==> src/rtl/mem_copy_engine_pkg.sv <==
// Shared widths, state encoding and mode constants for the memory copy/fill engine.
package mem_copy_engine_pkg;

    localparam int ADDR_W = 5;
    localparam int DATA_W = 8;
    localparam int LEN_W  = ADDR_W + 1;

    localparam logic [LEN_W-1:0] MAX_LEN = LEN_W'(32);

    localparam logic MODE_COPY = 1'b0;
    localparam logic MODE_FILL = 1'b1;

    typedef enum logic [2:0] {
        IDLE,
        RD_ADDR,
        RD_CAP,
        WR,
        DONE
    } state_t;

    // Lengths beyond the memory size would revisit bytes, so they saturate at one full pass.
    function automatic logic [LEN_W-1:0] clamp_len(input logic [LEN_W-1:0] l);
        return (l > MAX_LEN) ? MAX_LEN : l;
    endfunction

endpackage

==> src/rtl/mem_copy_engine.sv <==
// Bus initiator that copies or fills bytes in the data memory, one byte per
// read/capture/write sequence (copy) or one byte per cycle (fill).
module mem_copy_engine
    import mem_copy_engine_pkg::*;
(
    input  logic              clk,
    input  logic              rst,
    input  logic              start,
    input  logic              mode,
    input  logic [ADDR_W-1:0] src,
    input  logic [ADDR_W-1:0] dst,
    input  logic [LEN_W-1:0]  len,
    input  logic [DATA_W-1:0] fill_value,
    input  logic [DATA_W-1:0] read_data,
    output logic [ADDR_W-1:0] address,
    output logic [DATA_W-1:0] write_data,
    output logic              mem_write_sig,
    output logic              busy,
    output logic              done
);

    state_t state;
    state_t next_state;

    logic [ADDR_W-1:0] src_ptr;
    logic [ADDR_W-1:0] dst_ptr;
    logic [LEN_W-1:0]  remaining;
    logic              mode_reg;
    logic [DATA_W-1:0] fill_reg;
    logic [DATA_W-1:0] data_reg;
    logic [ADDR_W-1:0] last_address;
    logic [DATA_W-1:0] last_write_data;

    logic [LEN_W-1:0]  start_len;

    assign start_len = clamp_len(len);

    always_ff @(posedge clk or posedge rst) begin
        if (rst) begin
            state <= IDLE;
        end else begin
            state <= next_state;
        end
    end

    // The bus holds its last driven address/data in non-writing states, so the
    // previously driven values are kept as registers and used as the default.
    always_comb begin
        next_state    = state;
        address       = last_address;
        write_data    = last_write_data;
        mem_write_sig = 1'b0;
        case (state)
            IDLE: begin
                if (start) begin
                    if (start_len == '0) begin
                        next_state = DONE;
                    end else if (mode == MODE_COPY) begin
                        next_state = RD_ADDR;
                    end else begin
                        next_state = WR;
                    end
                end
            end
            RD_ADDR: begin
                address    = src_ptr;
                next_state = RD_CAP;
            end
            RD_CAP: begin
                address    = src_ptr;
                next_state = WR;
            end
            WR: begin
                address       = dst_ptr;
                write_data    = (mode_reg == MODE_FILL) ? fill_reg : data_reg;
                mem_write_sig = 1'b1;
                if (remaining == LEN_W'(1)) begin
                    next_state = DONE;
                end else if (mode_reg == MODE_COPY) begin
                    next_state = RD_ADDR;
                end else begin
                    next_state = WR;
                end
            end
            DONE: begin
                next_state = IDLE;
            end
            default: begin
                next_state = IDLE;
            end
        endcase
    end

    assign busy = (state != IDLE);
    assign done = (state == DONE);

    always_ff @(posedge clk or posedge rst) begin
        if (rst) begin
            src_ptr         <= '0;
            dst_ptr         <= '0;
            remaining       <= '0;
            mode_reg        <= MODE_COPY;
            fill_reg        <= '0;
            data_reg        <= '0;
            last_address    <= '0;
            last_write_data <= '0;
        end else begin
            last_address    <= address;
            last_write_data <= write_data;
            if (state == IDLE && start) begin
                src_ptr   <= src;
                dst_ptr   <= dst;
                remaining <= start_len;
                mode_reg  <= mode;
                fill_reg  <= fill_value;
            end
            if (state == RD_CAP) begin
                data_reg <= read_data;
            end
            // Pointers wrap naturally at the address width.
            if (state == WR) begin
                src_ptr   <= src_ptr + ADDR_W'(1);
                dst_ptr   <= dst_ptr + ADDR_W'(1);
                remaining <= remaining - LEN_W'(1);
            end
        end
    end

endmodule

==> config.mk <==
export PLATFORM = asap7
export DESIGN_NAME = mem_copy_engine
export DESIGN_NICKNAME = d
export VERILOG_FILES = /design/src/rtl/mem_copy_engine_pkg.sv /design/src/rtl/mem_copy_engine.sv
export SDC_FILE = /design/constraint.sdc
export NUM_CORES = 1
export LEC_CHECK = 0
export ABC_AREA = 1
export BUFFER_PORTS_ARGS = -buffer_cell BUFx2_ASAP7_75t_R
export CAP_MARGIN = 20
export CORE_MARGIN = 1
export CORE_UTILIZATION = 50
export CORNER = TC
export CTS_BUF_LIST = BUFx4_ASAP7_75t_R
export DETAILED_ROUTE_END_ITERATION = 10
export PLACE_DENSITY = 0.73
export REMOVE_ABC_BUFFERS = 1
export SLEW_MARGIN = 0
export SYNTH_ARGS = -nofsm -noshare
export SYNTH_HDL_FRONTEND = slang
export SYNTH_SLANG_ARGS = --single-unit
==> constraint.sdc <==
# times in ps, capacitances in fF
create_clock -name clk -period 290 [get_ports clk]
set_input_delay 43.5 -clock clk [delete_from_list [all_inputs] [get_ports clk]]
set_output_delay 43.5 -clock clk [all_outputs]
set_load 1 [all_outputs]
; ---- Word-level counts from Yosys, hierarchy flattened
; Index checks and enable logic that the tools add are counted.
[totals]
ff_bits = 49
inputBits = 36
output_inout_bits = 16
wordCells = 42
[op_classes]
add_sub_neg = 3
order_cmp = 1
eq_ne = 6
muxes = 17
n_reduce_logical = 6
[op_table]
columns = op, n
row1 = 2-to-1 mux 5 bit, 4
row2 = 2-to-1 mux 6 bit, 3
row3 = 2-to-1 mux 8 bit, 2
row4 = case mux 3 bit (4 select lines), 1
row5 = adder 5 x 1 -> 5 bit (second input constant), 2
row6 = case mux 5 bit (2 select lines), 1
row7 = 2-to-1 mux 3 bit, 3
row8 = == test 3 x 2 -> 1 bit (second input constant), 2
row9 = == test 6 x 1 -> 1 bit (second input constant), 1
row10 = greater-than comparator 6 bit (second input constant), 1
row11 = zero test 6 bit, 1
row12 = subtractor 6 x 1 -> 6 bit (second input constant), 1
row13 = 2-to-1 mux 2 bit, 2
row14 = == test 3 x 1 -> 1 bit (second input constant), 1
row15 = == test 3 bit (second input constant), 1
row16 = zero test 3 bit, 1
row17 = nonzero test 3 bit, 1
row18 = != test 2 bit (second input constant), 1
row19 = nonzero test 2 bit, 1
row20 = OR reduction 2 bit, 1
row21 = logical AND 1 bit, 1
row22 = 2-to-1 mux 1 bit, 1

; ---- Logic depth before layout (Yosys ltp)
; Gate-level depths: netlist of run 1.
[depth]
ltp_word = 6
mapped_depth = 8
mapped_depth_nobuf = 6

; ---- Worst setup path before layout of run 1
; Ideal clock, no wire load.
[synth_timing]
path_kind = flip-flop to output port
from = register state[2]
to = output port address[1]
t_arrival_ps = 229.6
required_time_ps = 246.5
path_slack_ps = 16.9
path_stages_with_launch = 7
path_buffers = 1
cell_sequence = DFFASRHQNx1 BUFx3 INVx2 AOI21x1 INVx1 NOR2x1 AO21x1
[synth_between]
elab_chain_len = 3
word_cells_on_any_way = 5
cone_classes = eq/ne: 3 / mux: 1 / reduce/logical: 1
[synth_lines]
columns = item, line_no
row1 = "start, declared", mem_copy_engine.sv:22  ; state_t state;
row2 = "start signal, assigned", mem_copy_engine.sv:42  ; state <= next_state;
row3 = == test 3 x 2 -> 1 bit / == test 3 x 1 -> 1 bit (equally long branches), mem_copy_engine.sv:53  ; case (state)
row4 = OR reduction 2 bit (no line), -
row5 = case mux 5 bit (2 select lines) (*), mem_copy_engine.sv:53
row6 = "end, declared", mem_copy_engine.sv:15  ; output logic [ADDR_W-1:0] address,
; Mark *: on every way between the ends. The rest lies on a longest branch, timed or not.

; ---- Worst setup path in the final report of run 1
[layout_timing]
from = register state[2]
to = output port address[2]
; The elaborated chain is that of the path after synthesis.

==> reports/metrics.cfg, run 1 <==
[cts]
tritoncts = done
numCtsBuffers = 5
cts_buffer_depth = 2
clk_pin_slew_ps = 31
htree_levels = 2
insertion_delay_ps = 59
clock-sinks = 49
cts_root_buf = BUFx4

[timing]
finalCritPeriodShare = 1.102
rsz0062_at_grt = yes
postLayoutSetupSlackWorst_ps = -29.63
setup-tns-final_ps = -191.3
finalCriticalPeriod_ps = 319.6
finalSetupViolCount = 12
final_max_slew_viol_count = 0
max_freq_ghz = 3.129
worst_pin_slew_ps = 96.35
relSlewSlack = 0.6989
hold_viol = 0
fin_worst_skew_ps = 3.342

[layout]
final_cells = 499
fin_nets = 468
multi_input_area_um2 = 20.31
final_cell_mix = 62 x BUFx2, 49 x DFFASRHQNx1, 49 x TIEHIx1, 39 x AO21x1, 38 x BUFx3
fin_area_um2 = 54.62
layout_commonest_cell = BUFx2
syn_to_final_growth_pct = 30.75
fin_util = 0.6757
antenna_cells = 0
drive_gt1_frac = 0.3603
fill_cells = 437
regArea_um2 = 18.57

[run_status]
violations = setup timing
outcome = finished with violations

[worst_setup_path]
cp.arrival_ps = 276
required_ps = 247
startpoint_type = flip-flop
crit_path_end_kind = output port
crit_fanout = 5
worstSetupPathType = flip-flop to output port

[logic_synthesis]
synth_compound_area_frac = 0.2405
synth_cell_types = 28
synthXorXnorAreaFrac = 0.01920
synth-seq-cells = 49
syn_avg_cell_area_um2 = 0.1481
synth-adder-area-share = 0
ys.flop_type = DFFASRHQNx1
synth_cells = 282
ys.warnings.count = 1
synth-seq-area-share = 0.4447
async_flop_share = 1.000
yosys.area_share.simple = 0.2251
synth_comb_area_leader = compound AO/OA/AOI/OAI gates
synth_area_um2 = 41.77

[die]
core_um2 = 80.83
ioPinCount = 52
die_area_um2 = 124.1
rows = 33
initial_core_util = 0.5168
dieWidth_um = 11.14
die_h_um = 11.14

[power_and_ir_drop]
p_per_area_nw_per_um2 = 25890
p_leak_nw = 37.47
peakVddDrop_uv = 6716

[global_route]
globalRoutem3Util = 0.1708
track_usage = 0.08138
grt_max_degree = 30
grt_util_m2 = 0.1771
overflow = 0
top_usage_layer = M2
use_m4 = 0.02417
grt_pass1_vias = 2894
grt_pass1_wl_um = 1287

[place]
dp_hpwl_um = 575.1
placed_cell_area_um2 = 49.56
numPortBuffers = 51
dp_cells = 449
gp_congestion = 0.5662

[drt]
totalWireLength_um = 802
drtAntennaViolNets = 0
dr.first_iter.drc_count = 47
dr.pass1.iters = 4
avgRoutedWirePerCell_um = 1.607
post_drt_via_cell_ratio = 5.988
num_vias = 2988
drc = 0

[flow_run]
maxCapViolCount = 0

[worst_hold_path]
hold_class = input pin to flip-flop

==> path summary, 6_finish.rpt <==
| path | start | to | slack, ps | depth (start not counted) |
|---|---|---|---|---|
| worst max-delay path | state[2] | address[2] | -30 | 7 |
| worst min register to register | last_address[4] | last_address[4] | 55 | 1 |
| worst min-delay path | dst[3] | dst_ptr[3] | 2 | 3 |
| max in group asynchronous | rst | remaining[5] | 194 | 4 |
| min in group asynchronous | rst | fill_reg[6] | 15 | 3 |
| worst max register to register | state[2] | src_ptr[1] | 15 | 8 |
==> Yosys cell counts, drive strengths merged, types with 2 or more instances <==
cell	count	share of area
AO21	39	0.082
OAI21	25	0.070
XOR2	3	0.012
NOR3	8	0.031
NAND3	5	0.022
AOI22	5	0.017
BUF	17	0.045
XNOR2	2	0.0077
DFFASRHQN	49	0.44
NAND2	20	0.043
AOI21	21	0.059
INV	23	0.025
AND3	3	0.0063
OR2	2	0.0042
AND2	17	0.036
OAI22	3	0.010
NOR2	36	0.078
==> cells by family (layout without fill, tap and decap cells) <==
family                 count (synthesis)  count (layout)
buffers and inverters                 40             143
AO/OA/AOI/OAI                         94              94
other                                  1              49
AND/OR/NAND/NOR                       93              93
flip-flops                            49              49
XOR/XNOR                               5               5
==> per-layer routing <==
layer / wire [um] / up-vias
M7: 0 / -
M6: 0 / 0
M5: 26 / 0
M4: 59 / 35
M3: 416 / 150
M2: 300 / 1627
M1: - / 1176
==> layout make-up <==
class	instances	share of cell area
clock buffers	5	0.009343
clock inverters	3	0.005873
inverters	23	0.02056
multi-input cells	192	0.3719
flip-flops and latches	49	0.3401
well taps	66	0.03524
tie cells	49	0.03924
repair buffers	112	0.1778
==> per-stage QoR <==
stage,setup slack (ps),hold WS [ps],total power [mW]
final,-29.63,1.824,1.414
after global routing,-39.04,0.9512,1.470
after CTS,-32.30,0.2227,1.380
after detailed placement,17.79,54.64,1.187
after global placement,22.77,55.03,1.180
after floorplan,-137.8,47.49,0.9998
==> what timing repair did <==
| item | 4_1_cts | 5_1_grt |
|---|---|---|
| pin swaps | 5 | 10 |
| endpoints found under the setup margin | 15 | 22 |
| setup buffers | 10 | 11 |
| endpoints found under the hold margin | 24 | 1 |
| cloned | 0 | 2 |
| resized for setup | 30 | 6 |
| hold buffers | 20 | 1 |
==> where the power goes <==
group	switching, mW	internal, mW
clock network	0.0738	0.0383
logic	0.443	0.434
registers	0.0833	0.341
==> critical path, cell delays in order (launching register included) <==
cell and delay (ps):
DFFASRHQNx1 78, BUFx6f 27, INVx4 7, AOI21x1 16
BUFx3 27, OAI22x1 13, AO21x1 27, BUFx3 20
No activity file was read; power rests on OpenSTA's default activity.
==> inputs of run 2 (changes only) <==
- RECOVER_POWER: not set -> 50
==> reports/metrics.cfg, run 2 (same netlist as run 1, synthesis figures left out) <==
[run_status]
outcome = finished with violations
violations = setup timing

[worst_setup_path]
path_cells = BUFx6f, INVx4, AOI21x1, BUFx3, OAI22x1, AO21x1, BUFx3
ff2ff_setup_slack_ps = 15  ; about the same
critPathBufInv = 4  ; unchanged
crit_fanout = 5  ; unchanged
r2r_start = state[2]
cp.arrival_ps = 276  ; about the same
worst_path_max_delay_cell = DFFASRHQNx1
startpoint_type = flip-flop
worstSetupPathType = flip-flop to output port
max_stage_delay_ps = 78  ; about the same
reg2reg_to = src_ptr[1]
crit_path_end_kind = output port
crit_top_cell = BUFx3
required_ps = 247  ; about the same
reg2reg_depth = 8  ; unchanged
path_delay_family = buffers and inverters

[die]
rows = 33  ; unchanged
die_area_um2 = 124.1  ; unchanged
die_h_um = 11.14  ; unchanged
core_um2 = 80.83  ; unchanged
initial_core_util = 0.5168  ; unchanged
ioPinCount = 52  ; unchanged
dieWidth_um = 11.14  ; unchanged

[layout]
syn_to_final_growth_pct = 30.54
final_cell_mix = 63 x BUFx2, 49 x DFFASRHQNx1, 49 x TIEHIx1, 39 x AO21x1, 38 x BUFx3
fin_util = 0.6746  ; -0.001082
antenna_cells = 0  ; unchanged
fin_nets = 468  ; unchanged
layout_commonest_cell = BUFx2
fin_area_um2 = 54.53  ; -0.16%
drive_gt1_frac = 0.3580  ; -0.002309

[drt]
totalWireLength_um = 803  ; +0.12%
wl_m2_um = 301  ; +0.33%
avgRoutedWirePerCell_um = 1.609  ; +0.12%
drtAntennaViolNets = 0  ; unchanged
wl_m3_um = 416  ; unchanged
post_drt_via_cell_ratio = 5.988  ; unchanged
dr.first_iter.drc_count = 47  ; unchanged
drc = 0  ; unchanged
num_vias = 2988  ; unchanged
dr_wl_m4_um = 58  ; -1.7%
highest_layer = M5
dr.pass1.iters = 4  ; unchanged

[power_and_ir_drop]
p_per_area_nw_per_um2 = 25930  ; +0.15%
peakVddDrop_uv = 6716  ; about the same
p_leak_nw = 37.31  ; -0.43%
power.total_mw = 1.414  ; about the same

[global_route]
grt_pass1_vias = 2894  ; unchanged
overflow = 0  ; unchanged
grt_pass1_wl_um = 1287  ; unchanged
grt_max_degree = 30  ; unchanged
track_usage = 0.08138  ; unchanged

[worst_hold_path]
hp-start = dst[3]
min_path_cells = 3  ; unchanged
hold_class = input pin to flip-flop
hold_path_end = dst_ptr[3]

[timing]
rsz0062_at_grt = yes
finalCritPeriodShare = 1.102  ; about the same
postLayoutSetupSlackWorst_ps = -29.64  ; -0.007800 ps
final_max_slew_viol_count = 0  ; unchanged
hold_viol = 0  ; unchanged
max_freq_ghz = 3.129  ; about the same
finalSetupViolCount = 12  ; unchanged
worst_pin_slew_ps = 184.1  ; +87.74 ps
finalCriticalPeriod_ps = 319.6  ; +0.007800 ps
relSlewSlack = 0.4247  ; -0.2742
fin_worst_skew_ps = 3.351  ; +0.008970 ps

[place]
dp_hpwl_um = 575.1  ; unchanged
numPortBuffers = 51  ; unchanged
gp_congestion = 0.5662  ; unchanged
placed_cell_area_um2 = 49.56  ; unchanged

[cts]
numCtsBuffers = 5  ; unchanged
tritoncts = done
cts_root_buf = BUFx4
clk_pin_slew_ps = 31  ; about the same
htree_levels = 2  ; unchanged
insertion_delay_ps = 59  ; about the same
clock-sinks = 49  ; unchanged
cts_buffer_depth = 2  ; unchanged

[flow_run]
maxCapViolCount = 0  ; unchanged

[run 2: repair_timing]
action / in CTS / in global routing
cloned: 0 / 2
hold buffers: 20 / 1
resized for setup: 30 / 6
setup buffers: 10 / 11
hold endpoints to repair: 24 / 1
setup endpoints to repair: 15 / 22
pin swaps: 5 / 10
[run 2: stage by stage]
stage | hold WS, ps | TNS (ps) | worst slack, ps | instances
global route | 0.9512 | -330.0 | -39.04 | 499
global placement | 55.03 | 0 | 22.77 | 449
floorplan | 47.49 | -1783 | -137.8 | 313
finish | 1.816 | -191.6 | -29.64 | 499
CTS | 0.2227 | -230.2 | -32.30 | 487
detailed placement | 54.64 | 0 | 17.79 | 449
[run 2: metal layers]
metal | vias up | GRT usage
M7 | - | 0
M2 | 1629 | 0.1771
M1 | 1176 | -
M6 | 0 | 0
M4 | 35 | 0.02417
M3 | 148 | 0.1708
M5 | 0 | 0.02374
[run 2: final cells by class]
class	instances	area [um2]
Fill cell	440	26.30
Multi-Input combinational cell	192	20.31
Sequential cell	49	18.57
Timing Repair Buffer	112	9.637
Tie cell	49	2.143
Tap cell	66	1.925
Inverter	23	1.108
Clock buffer	5	0.5103
Clock inverter	3	0.3208
[run 2: where the power goes]
group | total (mW) | internal [mW] | switching [mW]
Clock | 0.112 | 0.0383 | 0.0738
Sequential | 0.425 | 0.342 | 0.0833
Combinational | 0.877 | 0.434 | 0.443
[run 2: worst reg2reg max path, stage delays in order, from the launching register on]
cell,delay (ps)
DFFASRHQNx1,78
BUFx6f,27
BUFx3,24
NAND3x2,14
BUFx6f,21
OAI21x1,27
BUFx2,39
OAI21x1,17
OAI21x1,10
[run 2: worst max path at each step]
stage | slack (ps) | cells past startpoint | start | end
finish | -30 | 7 | state[2] | address[2]
global route | -39 | 7 | state[2] | address[1]
CTS | -32 | 7 | state[2] | address[0]
detailed placement | 18 | 8 | state[2] | address[4]
global placement | 23 | 8 | state[2] | address[4]
floorplan | -138 | 6 | state[0] | address[0]
==> inputs of run 3 (changes only) <==
- RECOVER_POWER: 50 -> not set
- TNS_END_PERCENT: not set -> 10
==> reports/metrics.cfg, run 3 (same netlist as run 1, synthesis figures left out) <==
[run_status]
outcome = finished with violations
violations = setup timing

[power_and_ir_drop]
peakVddDrop_uv = 6871  ; +2.3%
p_sw_uw = 581.3  ; -3.1%
p_per_area_nw_per_um2 = 25340  ; -2.2%
p_sw_frac = 0.4321  ; +0.007572
power.total_mw = 1.345  ; -4.8%
p_leak_nw = 35.05  ; -6.1%
clockPowerShare = 0.083  ; +0.004
combPwrFrac = 0.600  ; -0.020
power_frac_seq = 0.317  ; +0.017
p_int_uw = 764.1  ; -6.1%

[drt]
post_drt_via_cell_ratio = 5.948  ; -0.66%
wl_m2_um = 282  ; -6.3%
dr.first_iter.drc_count = 55  ; +17%
wl_m3_um = 385  ; -7.5%
num_vias = 2885  ; -3.4%
dr_wl_m4_um = 58  ; unchanged
avgRoutedWirePerCell_um = 1.551  ; -3.6%
totalWireLength_um = 752  ; -6.4%
drc = 0  ; unchanged
drtAntennaViolNets = 0  ; unchanged
dr.pass1.iters = 4  ; unchanged

[die]
die_h_um = 11.14  ; unchanged
rows = 33  ; unchanged
initial_core_util = 0.5168  ; unchanged
core_um2 = 80.83  ; unchanged
die_area_um2 = 124.1  ; unchanged
ioPinCount = 52  ; unchanged
dieWidth_um = 11.14  ; unchanged

[worst_setup_path]
crit_fanout = 5  ; unchanged
r2r_start = state[2]
required_ps = 247  ; about the same
ff2ff_setup_slack_ps = 11  ; -4 ps
cp.arrival_ps = 276  ; about the same
startpoint_type = flip-flop
crit_path_end_kind = output port
reg2reg_to = remaining[2]
worstSetupPathType = flip-flop to output port
reg2reg_depth = 7  ; -1

[timing]
relSlewSlack = 0.6960  ; +0.2713
postLayoutSetupSlackWorst_ps = -29.11  ; +0.5261 ps
setup-tns-final_ps = -244.1  ; -52.54 ps
worst_pin_slew_ps = 97.28  ; -86.81 ps
finalCriticalPeriod_ps = 319.1  ; -0.5261 ps
hold_slack_ps = 1.500  ; -0.3157 ps
hold_viol = 0  ; unchanged
fin_worst_skew_ps = 3.414  ; +0.06232 ps
rsz0062_at_grt = yes
finalSetupViolCount = 15  ; +3
finalCritPeriodShare = 1.100  ; -0.001814
max_freq_ghz = 3.134  ; +0.16%
final_max_slew_viol_count = 0  ; unchanged

[global_route]
grt_max_degree = 30  ; unchanged
track_usage = 0.07918  ; -0.002195
grt_pass1_wl_um = 1259  ; -2.2%
overflow = 0  ; unchanged
grt_pass1_vias = 2837  ; -2.0%

[layout]
antenna_cells = 0  ; unchanged
final_cell_mix = 63 x BUFx2, 49 x DFFASRHQNx1, 49 x TIEHIx1, 39 x AO21x1, 33 x NOR2x1
fin_nets = 454  ; -3.0%
fin_util = 0.6567  ; -0.01786
drive_gt1_frac = 0.3389  ; -0.01907
layout_commonest_cell = BUFx2
syn_to_final_growth_pct = 27.08

[place]
gp_congestion = 0.5662  ; unchanged
dp_hpwl_um = 575.1  ; unchanged
numPortBuffers = 51  ; unchanged
dpl_worst_slack_ps = 17.79  ; unchanged

[worst_hold_path]
min_path_cells = 3  ; unchanged
hp-start = dst[3]
hold_path_end = dst_ptr[3]
hold_class = input pin to flip-flop

[cts]
cts_root_buf = BUFx4
htree_levels = 2  ; unchanged
clock-sinks = 49  ; unchanged
numCtsBuffers = 5  ; unchanged
clk_pin_slew_ps = 31  ; about the same
insertion_delay_ps = 59  ; about the same
tritoncts = done
cts_buffer_depth = 2  ; unchanged

[flow_run]
maxCapViolCount = 0  ; unchanged

## run 3: cell types whose count changed in the layout (fill, tap and decap cells not counted)
cell     change
BUFx12f      -1
INVx2        +1
BUFx6f       -1
INVx1        -1
BUFx3       -12
## run 3: worst max-delay path by stage
stage / from / slack [ps] / to / depth (start not counted)
2_1_floorplan: state[0] / -138 / address[0] / 6
4_1_cts: state[2] / -32 / address[0] / 7
5_1_grt: state[2] / -38 / address[1] / 7
3_3_place_gp: state[2] / 23 / address[4] / 8
6_report: state[2] / -29 / address[2] / 7
3_5_place_dp: state[2] / 18 / address[4] / 8
## run 3: layout make-up
cell class / instances / area, um2
Fill cell: 446 / 27.75
Clock buffer: 5 / 0.5103
Tap cell: 66 / 1.925
Tie cell: 49 / 2.143
Clock inverter: 3 / 0.3208
Multi-Input combinational cell: 192 / 20.31
Inverter: 23 / 1.123
Timing Repair Buffer: 98 / 8.179
Sequential cell: 49 / 18.57
## run 3: power groups by stage
stage               logic, mW  registers, mW  clock network, mW
finish                  0.807          0.427              0.112
global route            0.848          0.434              0.120
CTS                     0.803          0.427              0.113
detailed placement      0.754          0.433                  0
global placement        0.748          0.432                  0
floorplan               0.564          0.435                  0
## run 3: routing by layer
layer  up-vias  share of wire  GRT usage
M1        1147              -          -
M2        1568           0.38     0.1722
M3         133           0.51     0.1653
M4          37          0.077    0.02417
M5           0          0.033    0.02374
M6           0              0          0
M7           -              0          0
## run 3: through the flow
| stage | area (um2) | std cells |
|---|---|---|
| 2_1_floorplan | 42.01 | 313 |
| 3_3_place_gp | 49.56 | 449 |
| 3_5_place_dp | 49.56 | 449 |
| 4_1_cts | 52.79 | 482 |
| 5_1_grt | 53.09 | 485 |
| 6_report | 53.09 | 485 |
## run 3: timing repair
action	4_1_cts	5_1_grt
endpoints found under the setup margin	15	15
hold buffers	20	1
hold endpoints to repair	24	1
resized for setup	21	3
pin swaps	5	6
setup buffers	5	2
## run 3: critical path: stages (launching register included)
cell         delay [ps]
DFFASRHQNx1          79
BUFx6f               27
INVx4                 7
AOI21x1              16
BUFx3                27
OAI22x1              13
AO21x1               27
BUFx3                20
